### src/rtl/and4_exerciser_if.sv
// Signal bundle between the AND4 exerciser and its harness: run control,
// the four cell drives with the cell response, and the run results.
interface and4_exerciser_if #(
    parameter int CNT_W = 16
);
    logic             START;
    logic             ABORT;
    logic             Q_IN;
    logic             IN1;
    logic             IN2;
    logic             IN3;
    logic             IN4;
    logic             BUSY;
    logic             DONE;
    logic [CNT_W-1:0] ERR_CNT;
    logic [CNT_W-1:0] TOG_CNT;
    logic             FAIL_VLD;
    logic [3:0]       FAIL_VEC;

    // Harness side: requests runs and models the cell under test.
    modport master (
        output START, ABORT, Q_IN,
        input  IN1, IN2, IN3, IN4, BUSY, DONE, ERR_CNT, TOG_CNT, FAIL_VLD, FAIL_VEC
    );

    // Exerciser side.
    modport slave (
        input  START, ABORT, Q_IN,
        output IN1, IN2, IN3, IN4, BUSY, DONE, ERR_CNT, TOG_CNT, FAIL_VLD, FAIL_VEC
    );
endinterface

### src/rtl/and4_exerciser.sv
// Gray-code stimulus driver and response checker for a 4-input AND cell:
// one input changes per step, Q is sampled after a settle window and scored.
module and4_exerciser #(
    parameter int SETTLE_CYCLES = 2,
    parameter int REPEAT        = 1,
    parameter int CNT_W         = 16
) (
    input  logic CLK,
    input  logic RSTB,
    and4_exerciser_if.slave bus
);

    localparam logic [7:0] LAST_SETTLE = 8'(SETTLE_CYCLES - 1);
    localparam logic [7:0] LAST_PASS   = 8'(REPEAT - 1);

    typedef enum logic [1:0] {
        IDLE   = 2'd0,
        SETTLE = 2'd1,
        SAMPLE = 2'd2,
        FIN    = 2'd3
    } state_t;

    state_t           state_q, state_d;
    logic [7:0]       cnt_q, cnt_d;
    logic [3:0]       step_q, step_d;
    logic [7:0]       pass_q, pass_d;
    logic [3:0]       drv_q, drv_d;
    logic             busy_q, busy_d;
    logic             done_q, done_d;
    logic [CNT_W-1:0] err_q, err_d;
    logic [CNT_W-1:0] tog_q, tog_d;
    logic             fvld_q, fvld_d;
    logic [3:0]       fvec_q, fvec_d;
    logic             base_q, base_d;
    logic             prev_q, prev_d;
    logic             mismatch;
    logic             changed;

    function automatic logic [CNT_W-1:0] sat_inc(input logic [CNT_W-1:0] v);
        return (&v) ? v : v + 1'b1;
    endfunction

    function automatic logic [3:0] gray(input logic [3:0] n);
        return n ^ (n >> 1);
    endfunction

    // Case-inequality so an X/Z response from the cell is scored as a failure.
    assign mismatch = (bus.Q_IN !== (&drv_q));
    assign changed  = (bus.Q_IN !== prev_q);

    always_comb begin
        state_d = state_q;
        cnt_d   = cnt_q;
        step_d  = step_q;
        pass_d  = pass_q;
        drv_d   = drv_q;
        done_d  = 1'b0;
        err_d   = err_q;
        tog_d   = tog_q;
        fvld_d  = fvld_q;
        fvec_d  = fvec_q;
        base_d  = base_q;
        prev_d  = prev_q;

        unique case (state_q)
            IDLE: begin
                if (bus.START && !bus.ABORT) begin
                    err_d   = '0;
                    tog_d   = '0;
                    fvld_d  = 1'b0;
                    fvec_d  = 4'd0;
                    step_d  = 4'd0;
                    pass_d  = 8'd0;
                    cnt_d   = 8'd0;
                    base_d  = 1'b0;
                    drv_d   = gray(4'd0);
                    state_d = SETTLE;
                end
            end
            SETTLE: begin
                if (bus.ABORT) begin
                    drv_d   = 4'd0;
                    cnt_d   = 8'd0;
                    state_d = IDLE;
                end else if (cnt_q == LAST_SETTLE) begin
                    cnt_d   = 8'd0;
                    state_d = SAMPLE;
                end else begin
                    cnt_d = cnt_q + 8'd1;
                end
            end
            SAMPLE: begin
                if (bus.ABORT) begin
                    drv_d   = 4'd0;
                    state_d = IDLE;
                end else begin
                    if (mismatch) begin
                        err_d = sat_inc(err_q);
                        if (!fvld_q) begin
                            fvld_d = 1'b1;
                            fvec_d = drv_q;
                        end
                    end
                    // The first sample of a run is only the toggle baseline.
                    if (base_q && changed) begin
                        tog_d = sat_inc(tog_q);
                    end
                    prev_d = bus.Q_IN;
                    base_d = 1'b1;
                    if (step_q == 4'd15 && pass_q == LAST_PASS) begin
                        drv_d   = 4'd0;
                        done_d  = 1'b1;
                        state_d = FIN;
                    end else begin
                        step_d  = step_q + 4'd1;
                        if (step_q == 4'd15) begin
                            pass_d = pass_q + 8'd1;
                        end
                        drv_d   = gray(step_q + 4'd1);
                        state_d = SETTLE;
                    end
                end
            end
            FIN: begin
                drv_d   = 4'd0;
                state_d = IDLE;
            end
            default: begin
                drv_d   = 4'd0;
                state_d = IDLE;
            end
        endcase

        busy_d = (state_d != IDLE);
    end

    always_ff @(posedge CLK or negedge RSTB) begin
        if (!RSTB) begin
            state_q <= IDLE;
            cnt_q   <= 8'd0;
            step_q  <= 4'd0;
            pass_q  <= 8'd0;
            drv_q   <= 4'd0;
            busy_q  <= 1'b0;
            done_q  <= 1'b0;
            err_q   <= '0;
            tog_q   <= '0;
            fvld_q  <= 1'b0;
            fvec_q  <= 4'd0;
            base_q  <= 1'b0;
        end else begin
            state_q <= state_d;
            cnt_q   <= cnt_d;
            step_q  <= step_d;
            pass_q  <= pass_d;
            drv_q   <= drv_d;
            busy_q  <= busy_d;
            done_q  <= done_d;
            err_q   <= err_d;
            tog_q   <= tog_d;
            fvld_q  <= fvld_d;
            fvec_q  <= fvec_d;
            base_q  <= base_d;
        end
    end

    // Previous-sample holder needs no reset: base_q gates every use of it.
    always_ff @(posedge CLK) begin
        prev_q <= prev_d;
    end

    assign bus.IN1      = drv_q[0];
    assign bus.IN2      = drv_q[1];
    assign bus.IN3      = drv_q[2];
    assign bus.IN4      = drv_q[3];
    assign bus.BUSY     = busy_q;
    assign bus.DONE     = done_q;
    assign bus.ERR_CNT  = err_q;
    assign bus.TOG_CNT  = tog_q;
    assign bus.FAIL_VLD = fvld_q;
    assign bus.FAIL_VEC = fvec_q;

endmodule

### src/flat_wrapper.sv
// flat-port wrapper written by rule: the top's interface ports become plain ports
module and4_exerciser_flat 
#(
    parameter int SETTLE_CYCLES = 2,
    parameter int REPEAT        = 1,
    parameter int CNT_W         = 16
)
  (CLK, RSTB, bus_START, bus_ABORT, bus_Q_IN, bus_IN1, bus_IN2, bus_IN3, bus_IN4, bus_BUSY, bus_DONE, bus_ERR_CNT, bus_TOG_CNT, bus_FAIL_VLD, bus_FAIL_VEC);
  and4_exerciser_if #(.CNT_W(CNT_W)) bus_i ();
  input  logic CLK;
  input  logic RSTB;
  input wire logic [$bits(bus_i.START)-1:0] bus_START;
  input wire logic [$bits(bus_i.ABORT)-1:0] bus_ABORT;
  input wire logic [$bits(bus_i.Q_IN)-1:0] bus_Q_IN;
  output wire logic [$bits(bus_i.IN1)-1:0] bus_IN1;
  output wire logic [$bits(bus_i.IN2)-1:0] bus_IN2;
  output wire logic [$bits(bus_i.IN3)-1:0] bus_IN3;
  output wire logic [$bits(bus_i.IN4)-1:0] bus_IN4;
  output wire logic [$bits(bus_i.BUSY)-1:0] bus_BUSY;
  output wire logic [$bits(bus_i.DONE)-1:0] bus_DONE;
  output wire logic [$bits(bus_i.ERR_CNT)-1:0] bus_ERR_CNT;
  output wire logic [$bits(bus_i.TOG_CNT)-1:0] bus_TOG_CNT;
  output wire logic [$bits(bus_i.FAIL_VLD)-1:0] bus_FAIL_VLD;
  output wire logic [$bits(bus_i.FAIL_VEC)-1:0] bus_FAIL_VEC;
  assign bus_i.START = bus_START;
  assign bus_i.ABORT = bus_ABORT;
  assign bus_i.Q_IN = bus_Q_IN;
  assign bus_IN1 = bus_i.IN1;
  assign bus_IN2 = bus_i.IN2;
  assign bus_IN3 = bus_i.IN3;
  assign bus_IN4 = bus_i.IN4;
  assign bus_BUSY = bus_i.BUSY;
  assign bus_DONE = bus_i.DONE;
  assign bus_ERR_CNT = bus_i.ERR_CNT;
  assign bus_TOG_CNT = bus_i.TOG_CNT;
  assign bus_FAIL_VLD = bus_i.FAIL_VLD;
  assign bus_FAIL_VEC = bus_i.FAIL_VEC;
  and4_exerciser #(.SETTLE_CYCLES(SETTLE_CYCLES), .REPEAT(REPEAT), .CNT_W(CNT_W)) u_core (.CLK(CLK), .RSTB(RSTB), .bus(bus_i));
endmodule
### config.mk
export PLATFORM = ihp-sg13g2
export DESIGN_NAME = and4_exerciser_flat
export DESIGN_NICKNAME = d
export VERILOG_FILES = /design/src/rtl/and4_exerciser_if.sv /design/src/rtl/and4_exerciser.sv /design/src/flat_wrapper.sv
export SDC_FILE = /design/constraint.sdc
export NUM_CORES = 1
export LEC_CHECK = 0
export BUFFER_PORTS_ARGS = -buffer_cell sg13g2_buf_2
export CAP_MARGIN = 20
export CORE_UTILIZATION = 45
export CTS_CLUSTER_SIZE = 7
export DETAILED_ROUTE_END_ITERATION = 16
export PLACE_DENSITY = 0.73
export SLEW_MARGIN = 20
export SYNTH_ARGS = -nofsm -noshare
export SYNTH_HDL_FRONTEND = slang
export SYNTH_SLANG_ARGS = --single-unit
### constraint.sdc
create_clock -name CLK -period 1.6 [get_ports CLK]
set_input_delay 0.16 -clock CLK [delete_from_list [all_inputs] [get_ports CLK]]
set_output_delay 0.16 -clock CLK [all_outputs]
set_load 0.05 [all_outputs]
=== Word-level counts from Yosys, hierarchy flattened ===
Index checks and enable logic that the tools add are counted.

* Bitwise logic cells: 2
* Equality and inequality tests: 17
* $add $sub $neg: 5
* Muxes and demuxes: 44
* Reduce and logical (&&, ||, !) cells: 22

{| class="wikitable"
|+ Operators by type and width
! operator !! count
|-
| two-way mux 16 bit || 7
|-
| case mux 16 bit (2 select lines) || 2
|-
| two-way mux 8 bit || 6
|-
| two-way mux 4 bit || 9
|-
| adder 16 x 1 -> 16 bit (second input constant) || 2
|-
| case mux 8 bit (2 select lines) || 2
|-
| AND reduction 16 bit || 2
|-
| AND reduction 5 bit || 4
|-
| adder 8 x 1 -> 8 bit (second input constant) || 2
|-
| case mux 4 bit (2 select lines) || 2
|-
| case mux 4 bit (4 select lines) || 1
|-
| inequality test 2 bit (second input constant) || 6
|-
| AND reduction 4 bit || 3
|-
| two-way mux 2 bit || 5
|-
| == test 8 x 1 -> 1 bit (second input constant) || 1
|-
| zero test 8 bit || 1
|-
| inequality test 2 x 1 -> 1 bit (second input constant) || 4
|-
| case mux 2 bit (4 select lines) || 1
|-
| two-way mux 1 bit || 7
|-
| AND reduction 2 bit || 3
|-
| nonzero test 2 bit || 3
|-
| adder 4 x 1 -> 4 bit (second input constant) || 1
|-
| == test 2 bit (second input constant) || 2
|-
| == test 4 bit (second input constant) || 1
|-
| other kinds (9) || 13
|}

* Output and inout port bits: 43
* Input port bits: 5
* Register bits: 67

=== Longest topological paths before layout ===
Gate-level depths: netlist of the first run.

* Word-level depth: 6
* Gate-level depth with buffers: 8
* Depth with buffers taken out: 5

=== Worst setup path before layout of the first run ===
OpenSTA, ideal clock, no wires.

* Path type: reg-to-reg
* Start: reg u_core.err_q[0] (netlist: u_core.bus.ERR_CNT[0])
* End: reg u_core.err_q[9] (netlist: u_core.bus.ERR_CNT[9])
* Stages on the path, launching flop included: 9
* Buffers on the path: 3
* Path slack: 217 ps
* Clock period less this slack: 1383 ps
* Arrival time: 1264 ps
* Path through: dfrbpq_1 > buf_8 > and4_1 > buf_4 > and4_2 > a221oi_1 > buf_8 > o21ai_1 > a21o_1

* Longest elaborated chain between the ends: 5
* Elaborated cells between the ends (all ways): 8
* Those cells by class: add/sub (1); eq/ne (1); mux (4); reduce/logical (2)

{| class="wikitable"
|+ RTL lines
! item !! line !! text
|-
| start: declaration || and4_exerciser.sv:30 || <nowiki>logic [CNT_W-1:0] err_q, err_d;</nowiki>
|-
| start signal: assignment || and4_exerciser.sv:159 || <nowiki>err_q <= err_d;</nowiki>
|-
| adder 16 x 1 -> 16 bit || and4_exerciser.sv:40 || <nowiki>return (&v) ? v : v + 1'b1;</nowiki>
|-
| two-way mux 16 bit || and4_exerciser.sv:40 ||
|-
| two-way mux 16 bit || and4_exerciser.sv:97 || <nowiki>if (mismatch) begin</nowiki>
|-
| two-way mux 16 bit || and4_exerciser.sv:93 || <nowiki>if (bus.ABORT) begin</nowiki>
|-
| case mux 16 bit (2 select lines) || and4_exerciser.sv:65 || <nowiki>unique case (state_q)</nowiki>
|}

Parallel ways exist; a longest one is shown, timed or not. The select of a mux whose other input is x is not followed.
A chain may end at the register's enable or synchronous reset.

=== Worst setup path after layout of the first run ===
* Start: reg u_core.drv_q[3]
* End: reg u_core.err_q[3] (netlist: u_core.bus.ERR_CNT[3])

* Longest elaborated chain between the ends: 4

{| class="wikitable"
|+ RTL lines
! item !! line !! text
|-
| start: declaration || and4_exerciser.sv:27 || <nowiki>logic [3:0] drv_q, drv_d;</nowiki>
|-
| start signal: assignment || and4_exerciser.sv:156 || <nowiki>drv_q <= drv_d;</nowiki>
|-
| AND reduction 4 bit || and4_exerciser.sv:48 || <nowiki>assign mismatch = (bus.Q_IN !== (&drv_q));</nowiki>
|-
| case inequality test 1 bit || and4_exerciser.sv:48 ||
|-
| inequality test 2 x 1 -> 1 bit (no source line) || n/a ||
|-
| AND reduction 5 bit (no source line) || n/a ||
|}

No other way between the ends.

==> results of run 1 <==
## synthesized netlist by cell type, types with 7 or more instances
library cell	n
nor3_1	18
nand2_1	37
a21o_1	17
o21ai_1	37
buf_8	10
nor2b_1	7
nand2b_1	16
or2_1	11
buf_2	9
inv_1	29
nand4_1	20
and2_1	8
buf_1	8
nand3_1	24
a21oi_1	24
xnor2_1	7
nor2_1	34
nor4_1	16
dfrbpq_1	67
a22oi_1	8
## repair_timing
item	in CTS	in global routing
setup endpoints to repair	0	4
endpoints found under the hold margin	0	0
setup buffers	0	2
## sequential cells by signal (all words and copies together) (netlist names)
register and count:
u_core.bus.BUSY 1, u_core.pass_q 8, u_core.bus.FAIL_VLD 1, u_core.cnt_q 8
u_core.base_q 1, u_core.bus.DONE 1, u_core.step_q 4, u_core.drv_q 4
u_core.bus.FAIL_VEC 4, u_core.prev_q 1, u_core.bus.ERR_CNT 16, u_core.bus.TOG_CNT 16
u_core.state_q 2
## power breakdown
part	internal, mW	switching, mW
sequential	2.37	0.0578
combinational	0.111	0.230
clock	0.777	0.493
## cell type report
cell class                 count  area, µm²  area share, %
sequential                    67       3280           42.6
multi-input combinational    317       3110           40.4
timing repair buffer          82        684           8.87
clock buffer                  17        392           5.08
inverter                      29        158           2.05
clock inverter                13       70.8          0.918
tie                            1       7.26         0.0942
## stage by stage
step	std cells	setup slack [ns]	area (µm²)	power, mW
floorplan	445	0.217	6990	2.72
global placement	494	0.214	7230	2.78
detailed placement	494	0.155	7230	2.78
CTS	524	0.134	7690	4.05
global route	526	0.0423	7710	4.18
finish	526	0.218	7710	4.03
## metal layers
layer	track usage [%]	routed length, µm	vias up
Metal1	-	-	1754
Metal2	17.7	6760	1591
Metal3	10.8	5590	78
Metal4	0.0888	340	2
Metal5	0	3	-
## final timing paths
path | startpoint | endpoint | slack [ns] | cells after the start
worst min-delay path | RSTB | u_core.bus.BUSY | 0.03 | 1
worst max register to register | u_core.drv_q[3] | u_core.bus.ERR_CNT[3] | 0.22 | 6
worst min register to register | u_core.bus.FAIL_VEC[3] | u_core.bus.FAIL_VEC[3] | 0.29 | 2
min in group CLK | bus_ABORT | u_core.bus.DONE | 0.05 | 2
worst max-delay path | u_core.drv_q[3] | u_core.bus.ERR_CNT[3] | 0.22 | 6
max in group asynchronous | RSTB | u_core.bus.ERR_CNT[2] | 1.11 | 3
## kinds of logic after synthesis
| family | share of synthesized area [%] |
|---|---|
| simple gates | 28.8 |
| mux | 0.778 |
| compound gates | 12.7 |
| other cells | 0.104 |
| xor+xnor | 2.28 |
| flops | 46.9 |
| buf+inv | 8.46 |
==> results.toml, run 1 <==
[sta]
hold_slack_ns = 0.0321
finalMaxSlewViolations = 0
rsz0062_at_grt = "no"
drv_fanout = 1
period_share_pct = 86.4
slew_headroom_pct = 87.7
skew_ns = 0.00356
setup_violations = 0
finalCriticalPeriod_ns = 1.38
fmax_mhz = 724
finalSetupTns_ns = 0
tightest_slew_ns = 0.308
hold_viol = 0

[die]
die_w_um = 160
start_util_pct = 46.5
boundaryPins = 48
nWellTaps = 0
core_area_mm2 = 0.0150
rows = 32
die_area_mm2 = 0.0255
die_y_um = 160

[logic_synthesis]
yosys.cell_types.count = 35
synth_nets = 450
syn_area_per_cell_um2 = 15.7
ys.flop_type = "dfrbpq_1"
synth.top_cell.area_share_pct = 46.9
synth.area.top_cells = "dfrbpq_1 47%, o21ai_1 4.8%, nand2_1 3.8%"
synthCells = 445
yosysTopAreaCell = "dfrbpq_1"
ys_warn_count = 1
ys_ff_latch = 67
synth-seq-area-share_pct = 46.9
synth_area_mm2 = 0.00699

[setup_path]
required_ns = 1.82
cp_cell_sequence = "nand4_1 -> xnor2_1 -> a221oi_1 -> buf_1 -> a21oi_1 -> a21o_1"
cp_top_family = "compound AO/OA/AOI/OAI gates"
slowest_delay_ns = 0.23
critPathBufInv = 1
cp_max_fo = 8
cp-start-kind = "register"
arrival_ns = 1.60
crit_path_end_kind = "register"
path_class = "reg -> reg"
cp_slowest_cell = "a221oi_1"

[place]
portBuffers = 47
gp_congestion = 0.483
hpwl_mm = 9.58

[global_route]
globalRouteOverflowTotal = 0
grt_pass1_wl_mm = 20.8
antenna_found_initial = 0
grt_start_max_net_pins = 17
grt_pass1_vias = 3381
grt_use_total_pct = 6.94

[final_layout]
mostFrequentLayoutCells = "67 x dfrbpq_1, 49 x buf_2, 42 x inv_1"
final_common_cell = "dfrbpq_1"
nFillCells = 885
final_layout_size_suffix_gt1_share_pct = 14.6
diodes = 0
area_growth_syn_to_layout_pct = 10.2
fin_nets = 520
finish.utilization_pct = 51.3

[cts]
clk_pin_slew_ns = 0.03
htreeDepth = 4
clock_latency_ns = 0.33
clockBufferDepth = 2
root_buffer = "buf_4"
hold_buffers = 0
cts_made_buffers = 17
cts_tree = "built"
clock-sinks = 67
cts-resized-gates = 0

[outcome]
status = "complete, but fails checks"
violations = "fanout limit"

[power]
powerDensity_mw_per_mm2 = 523
max-vdd-ir-drop_v = 0.00976
p_leak_nw = 492

[drt]
totalWireLength_mm = 12.7
first_iter_violations = 161
antenna_left = 0
vias = 3425
drt-vias-per-instance = 6.51
dr.pass1.iters = 4
drc = 0
wl_per_cell_um = 24.1

[job]
maxCapViolCount = 0

[worst_hold_path]
hold_class = "in -> async"
No activity file was read; power rests on OpenSTA's default activity.
==> run 2, diff against run 1 <==
Settings changed: CORE_UTILIZATION 45 to 40, PLACE_DENSITY 0.73 to 0.67.
==> results.toml, run 2 (synthesis results as in run 1) <==
[final_layout]
fin_nets = 525
diodes = 0
mostFrequentLayoutCells = "67 x dfrbpq_1, 49 x buf_2, 42 x inv_1"
finalInstanceArea_mm2 = 0.00775
area_growth_syn_to_layout_pct = 10.8
final_layout_size_suffix_gt1_share_pct = 14.7
nFillCells = 1022
final_common_cell = "dfrbpq_1"

[drt]
dr.pass1.iters = 4
wl_metal4_um = 124
antenna_left = 0
drc = 0
drt-vias-per-instance = 6.37
wl_metal2_mm = 7.19
totalWireLength_mm = 13.3
vias = 3383
first_iter_violations = 201
wl_per_cell_um = 25.0
dr_wl_metal3_mm = 5.99

[setup_path]
path_class = "reg -> reg"
arrival_ns = 1.63
crit_path_end_kind = "register"
cp_max_fo = 8
required_ns = 1.82
cp-start-kind = "register"

[sta]
setup_ws_ns = 0.192
tightest_slew_ns = 0.295
period_share_pct = 88.0
setup_violations = 0
finalSetupTns_ns = 0
hold_viol = 0
fmax_mhz = 710
finalMaxSlewViolations = 0
finalCriticalPeriod_ns = 1.41
slew_headroom_pct = 88.3
skew_ns = 0.00701
rsz0062_at_grt = "no"
drv_fanout = 1

[die]
boundaryPins = 48
rows = 34
die_y_um = 167
die_w_um = 167
nWellTaps = 0
core_area_mm2 = 0.0169
start_util_pct = 41.4
die_area_mm2 = 0.0280

[power]
max-vdd-ir-drop_v = 0.00519
powerDensity_mw_per_mm2 = 522
p_leak_nw = 605

[cts]
cts_tree = "built"
cts_setup_buffers = 0
root_buffer = "buf_4"
cts_made_buffers = 17
clk_pin_slew_ns = 0.03
clock_latency_ns = 0.34
clockBufferDepth = 2
cts-resized-gates = 0
htreeDepth = 4
hold_buffers = 0
clock-sinks = 67

[global_route]
grt_use_total_pct = 6.71
antenna_found_initial = 0
grt_pass1_vias = 3417
globalRouteOverflowTotal = 0
grt_pass1_wl_mm = 21.6
grt_start_max_net_pins = 17

[outcome]
status = "complete, but fails checks"
violations = "fanout limit"

[place]
gp_congestion = 0.467
dp_slack_ns = 0.180
portBuffers = 47
dpl_cell_area_mm2 = 0.00729
hpwl_mm = 10.0

[worst_hold_path]
hold_class = "in -> reg"

[job]
maxCapViolCount = 0
## run 2: changes by cell type in the layout (fill, tap and decap cells not counted), sizes merged
cell	previous run	this run
buf	99	104
## run 2: area by class of cell
cell class	count	area (µm²)	area share, %
Tie cell	1	7.26	0.0936
Inverter	29	158	2.04
Clock buffer	17	392	5.06
Timing Repair Buffer	87	728	9.39
Sequential cell	67	3280	42.3
Clock inverter	13	70.8	0.913
Multi-Input combinational cell	317	3110	40.2
## run 2: critical path, stage by stage, from the launching register on
cell      delay, ns
dfrbpq_1       0.22
nand4_1        0.23
xnor2_1        0.19
a221oi_1       0.24
buf_1          0.20
buf_1          0.12
a21o_1         0.10
## run 2: routing by layer
layer / up-vias / part of all wire (%) / global-route usage, %
Metal5: - / 0 / 0
Metal4: 0 / 0.93 / 0
Metal3: 42 / 45 / 10.6
Metal2: 1570 / 54 / 17.0
Metal1: 1771 / - / -
## run 2: metrics by stage
| stage | cells | power [mW] | utilization, % | hold slack [ns] |
|---|---|---|---|---|
| 3_3_place_gp | 501 | 2.78 | 43.1 | 0.274 |
| 2_1_floorplan | 445 | 2.72 | - | 0.257 |
| 5_1_grt | 531 | 4.19 | 45.9 | 0.0251 |
| 3_5_place_dp | 501 | 2.79 | 43.1 | 0.282 |
| 4_1_cts | 531 | 4.07 | 45.9 | 0.0284 |
| 6_report | 531 | 4.05 | 45.9 | 0.0386 |
## run 2: path summary, 6_finish.rpt
check | from | depth (start not counted) | slack, ns | end
setup reg to reg | u_core.drv_q[1] | 6 | 0.19 | u_core.bus.ERR_CNT[3]
hold / removal | bus_ABORT | 2 | 0.04 | u_core.bus.DONE
setup / recovery | u_core.drv_q[1] | 6 | 0.19 | u_core.bus.ERR_CNT[3]
max in group asynchronous | RSTB | 3 | 1.09 | u_core.bus.ERR_CNT[10]
min in group asynchronous | RSTB | 1 | 0.07 | u_core.bus.TOG_CNT[8]
hold reg to reg | u_core.bus.FAIL_VEC[1] | 2 | 0.29 | u_core.bus.FAIL_VEC[1]
## run 2: power by group
group	internal, mW	switching [mW]	total [mW]
registers	2.37	0.0541	2.42
logic	0.115	0.233	0.348
clock network	0.778	0.503	1.28
==> run 3, diff against run 2 <==
Settings changed: GPL_TIMING_DRIVEN from default to 0.
Clock period 1.6 ns to 1.8 ns, I/O delays scaled along.
==> results.toml, run 3 (synthesis results as in run 1) <==
[final_layout]
final_common_cell = "dfrbpq_1"
nFillCells = 1009
mostFrequentLayoutCells = "67 x dfrbpq_1, 56 x buf_2, 42 x inv_1"
seq_area_mm2 = 0.00328
finalInstanceArea_mm2 = 0.00810
fin_nets = 545
instances_no_fill = 551
area_growth_syn_to_layout_pct = 15.8
finish.utilization_pct = 47.9
multi_input_area_mm2 = 0.00312
final_layout_size_suffix_gt1_share_pct = 18.0
diodes = 0

[worst_hold_path]
whs_endpoint = "u_core.bus.DONE"
hold_class = "in -> reg"
min_from = "bus_ABORT"
holdPathStages = 2

[cts]
cts_tree = "built"
root_buffer = "buf_4"
hold_buffers = 0
clock-sinks = 67
clockBufferDepth = 2
cts_made_buffers = 17
clk_pin_slew_ns = 0.03
htreeDepth = 4
clock_latency_ns = 0.33

[sta]
fmax_mhz = 597
slew_headroom_pct = 88.5
setup_violations = 0
finalMaxSlewViolations = 0
period_share_pct = 93.1
setup_ws_ns = 0.124
hold_viol = 0
rsz0062_at_grt = "no"
finalCriticalPeriod_ns = 1.68
tightest_slew_ns = 0.289
finalSetupTns_ns = 0
hold_slack_ns = 0.0425
skew_ns = 0.00551
drv_fanout = 1

[place]
portBuffers = 46
placed_cells = 517
dpl_cell_area_mm2 = 0.00760
dp_slack_ns = -0.00804
hpwl_mm = 10.5
gp_congestion = 0.474

[outcome]
violations = "fanout limit"
status = "complete, but fails checks"

[drt]
first_iter_violations = 254
wl_per_cell_um = 24.9
vias = 3468
drt-vias-per-instance = 6.29
dr.pass1.iters = 4
totalWireLength_mm = 13.7
dr_wl_metal3_mm = 6.06
wl_metal2_mm = 6.95
antenna_left = 0
drc = 0
wl_metal4_um = 735

[die]
die_y_um = 167
nWellTaps = 0
start_util_pct = 41.4
die_w_um = 167
boundaryPins = 48
core_area_mm2 = 0.0169
die_area_mm2 = 0.0280
rows = 34

[setup_path]
reg2regPathDepth = 11
required_ns = 2.02
r2r-end = "u_core.bus.ERR_CNT[3]"
cp_cell_sequence = "buf_2 -> buf_2 -> nor2_2 -> nand2b_1 -> buf_8 -> buf_1 -> a221oi_1 -> buf_8 -> buf_1 -> a21oi_1 -> a21o_1"
crit_path_end_kind = "register"
path_class = "reg -> reg"
cp-start-kind = "register"
rrSetupSlack_ns = 0.12
arrival_ns = 1.89
slowest_delay_ns = 0.20
worst_r2r_startpoint = "u_core.state_q[1]"
cp_max_fo = 8
cp_slowest_cell = "a221oi_1"

[power]
power_mw = 3.66
powerDensity_mw_per_mm2 = 452
max-vdd-ir-drop_v = 0.00402
p_leak_nw = 590

[global_route]
grt_use_total_pct = 6.82
globalRouteOverflowTotal = 0
grt_start_max_net_pins = 17
antenna_found_initial = 0
grt_pass1_vias = 3458
grt_pass1_wl_mm = 22.0

[job]
maxCapViolCount = 0
## run 3: worst max-delay path by stage
stage	start	to	slack (ns)	cells past startpoint
detailed placement	u_core.state_q[1]	u_core.bus.ERR_CNT[3]	-0.008	11
global route	u_core.state_q[1]	u_core.bus.ERR_CNT[3]	0.007	11
global placement	u_core.drv_q[3]	u_core.bus.ERR_CNT[9]	0.45	6
floorplan	u_core.bus.ERR_CNT[0]	u_core.bus.ERR_CNT[9]	0.42	8
finish	u_core.state_q[1]	u_core.bus.ERR_CNT[3]	0.12	11
CTS	u_core.state_q[1]	u_core.bus.ERR_CNT[3]	0.01	11
## run 3: where the power goes
| part | internal, mW | switching, mW |
|---|---|---|
| Clock | 0.690 | 0.449 |
| Sequential | 2.10 | 0.0379 |
| Combinational | 0.147 | 0.232 |
| Total | 2.94 | 0.719 |
## run 3: final cells by class
cell class,instances,share of cell area [%]
plain buffers,31,5.36
clock buffers,17,4.84
clock inverters,13,0.874
inverters,29,1.95
multi-input cells,317,38.5
flip-flops and latches,67,40.5
tie cells,1,0.0896
repair buffers,76,7.86
## run 3: what timing repair did
item                       4_1_cts  5_1_grt
pin swaps                        0        1
setup endpoints to repair        2       16
gates resized for setup          0        2
hold endpoints to repair         0        0
setup buffers                    1        3
cloned                           0        0
## run 3: worst max-delay path: cells and delay by family (launching register included)
kind,cells,cell delay [ns]
buffers and inverters,6,0.77
AOI/OAI and AO/OA,3,0.42
and+or+nand+nor,2,0.20
DFF,1,0.17
## run 3: per-layer routing
metal	GRT usage (%)	vias up	part of all wire, %
Metal1	-	1803	-
Metal2	17.7	1561	51
Metal3	10.4	104	44
Metal4	0.0815	0	5.3
Metal5	0	-	0
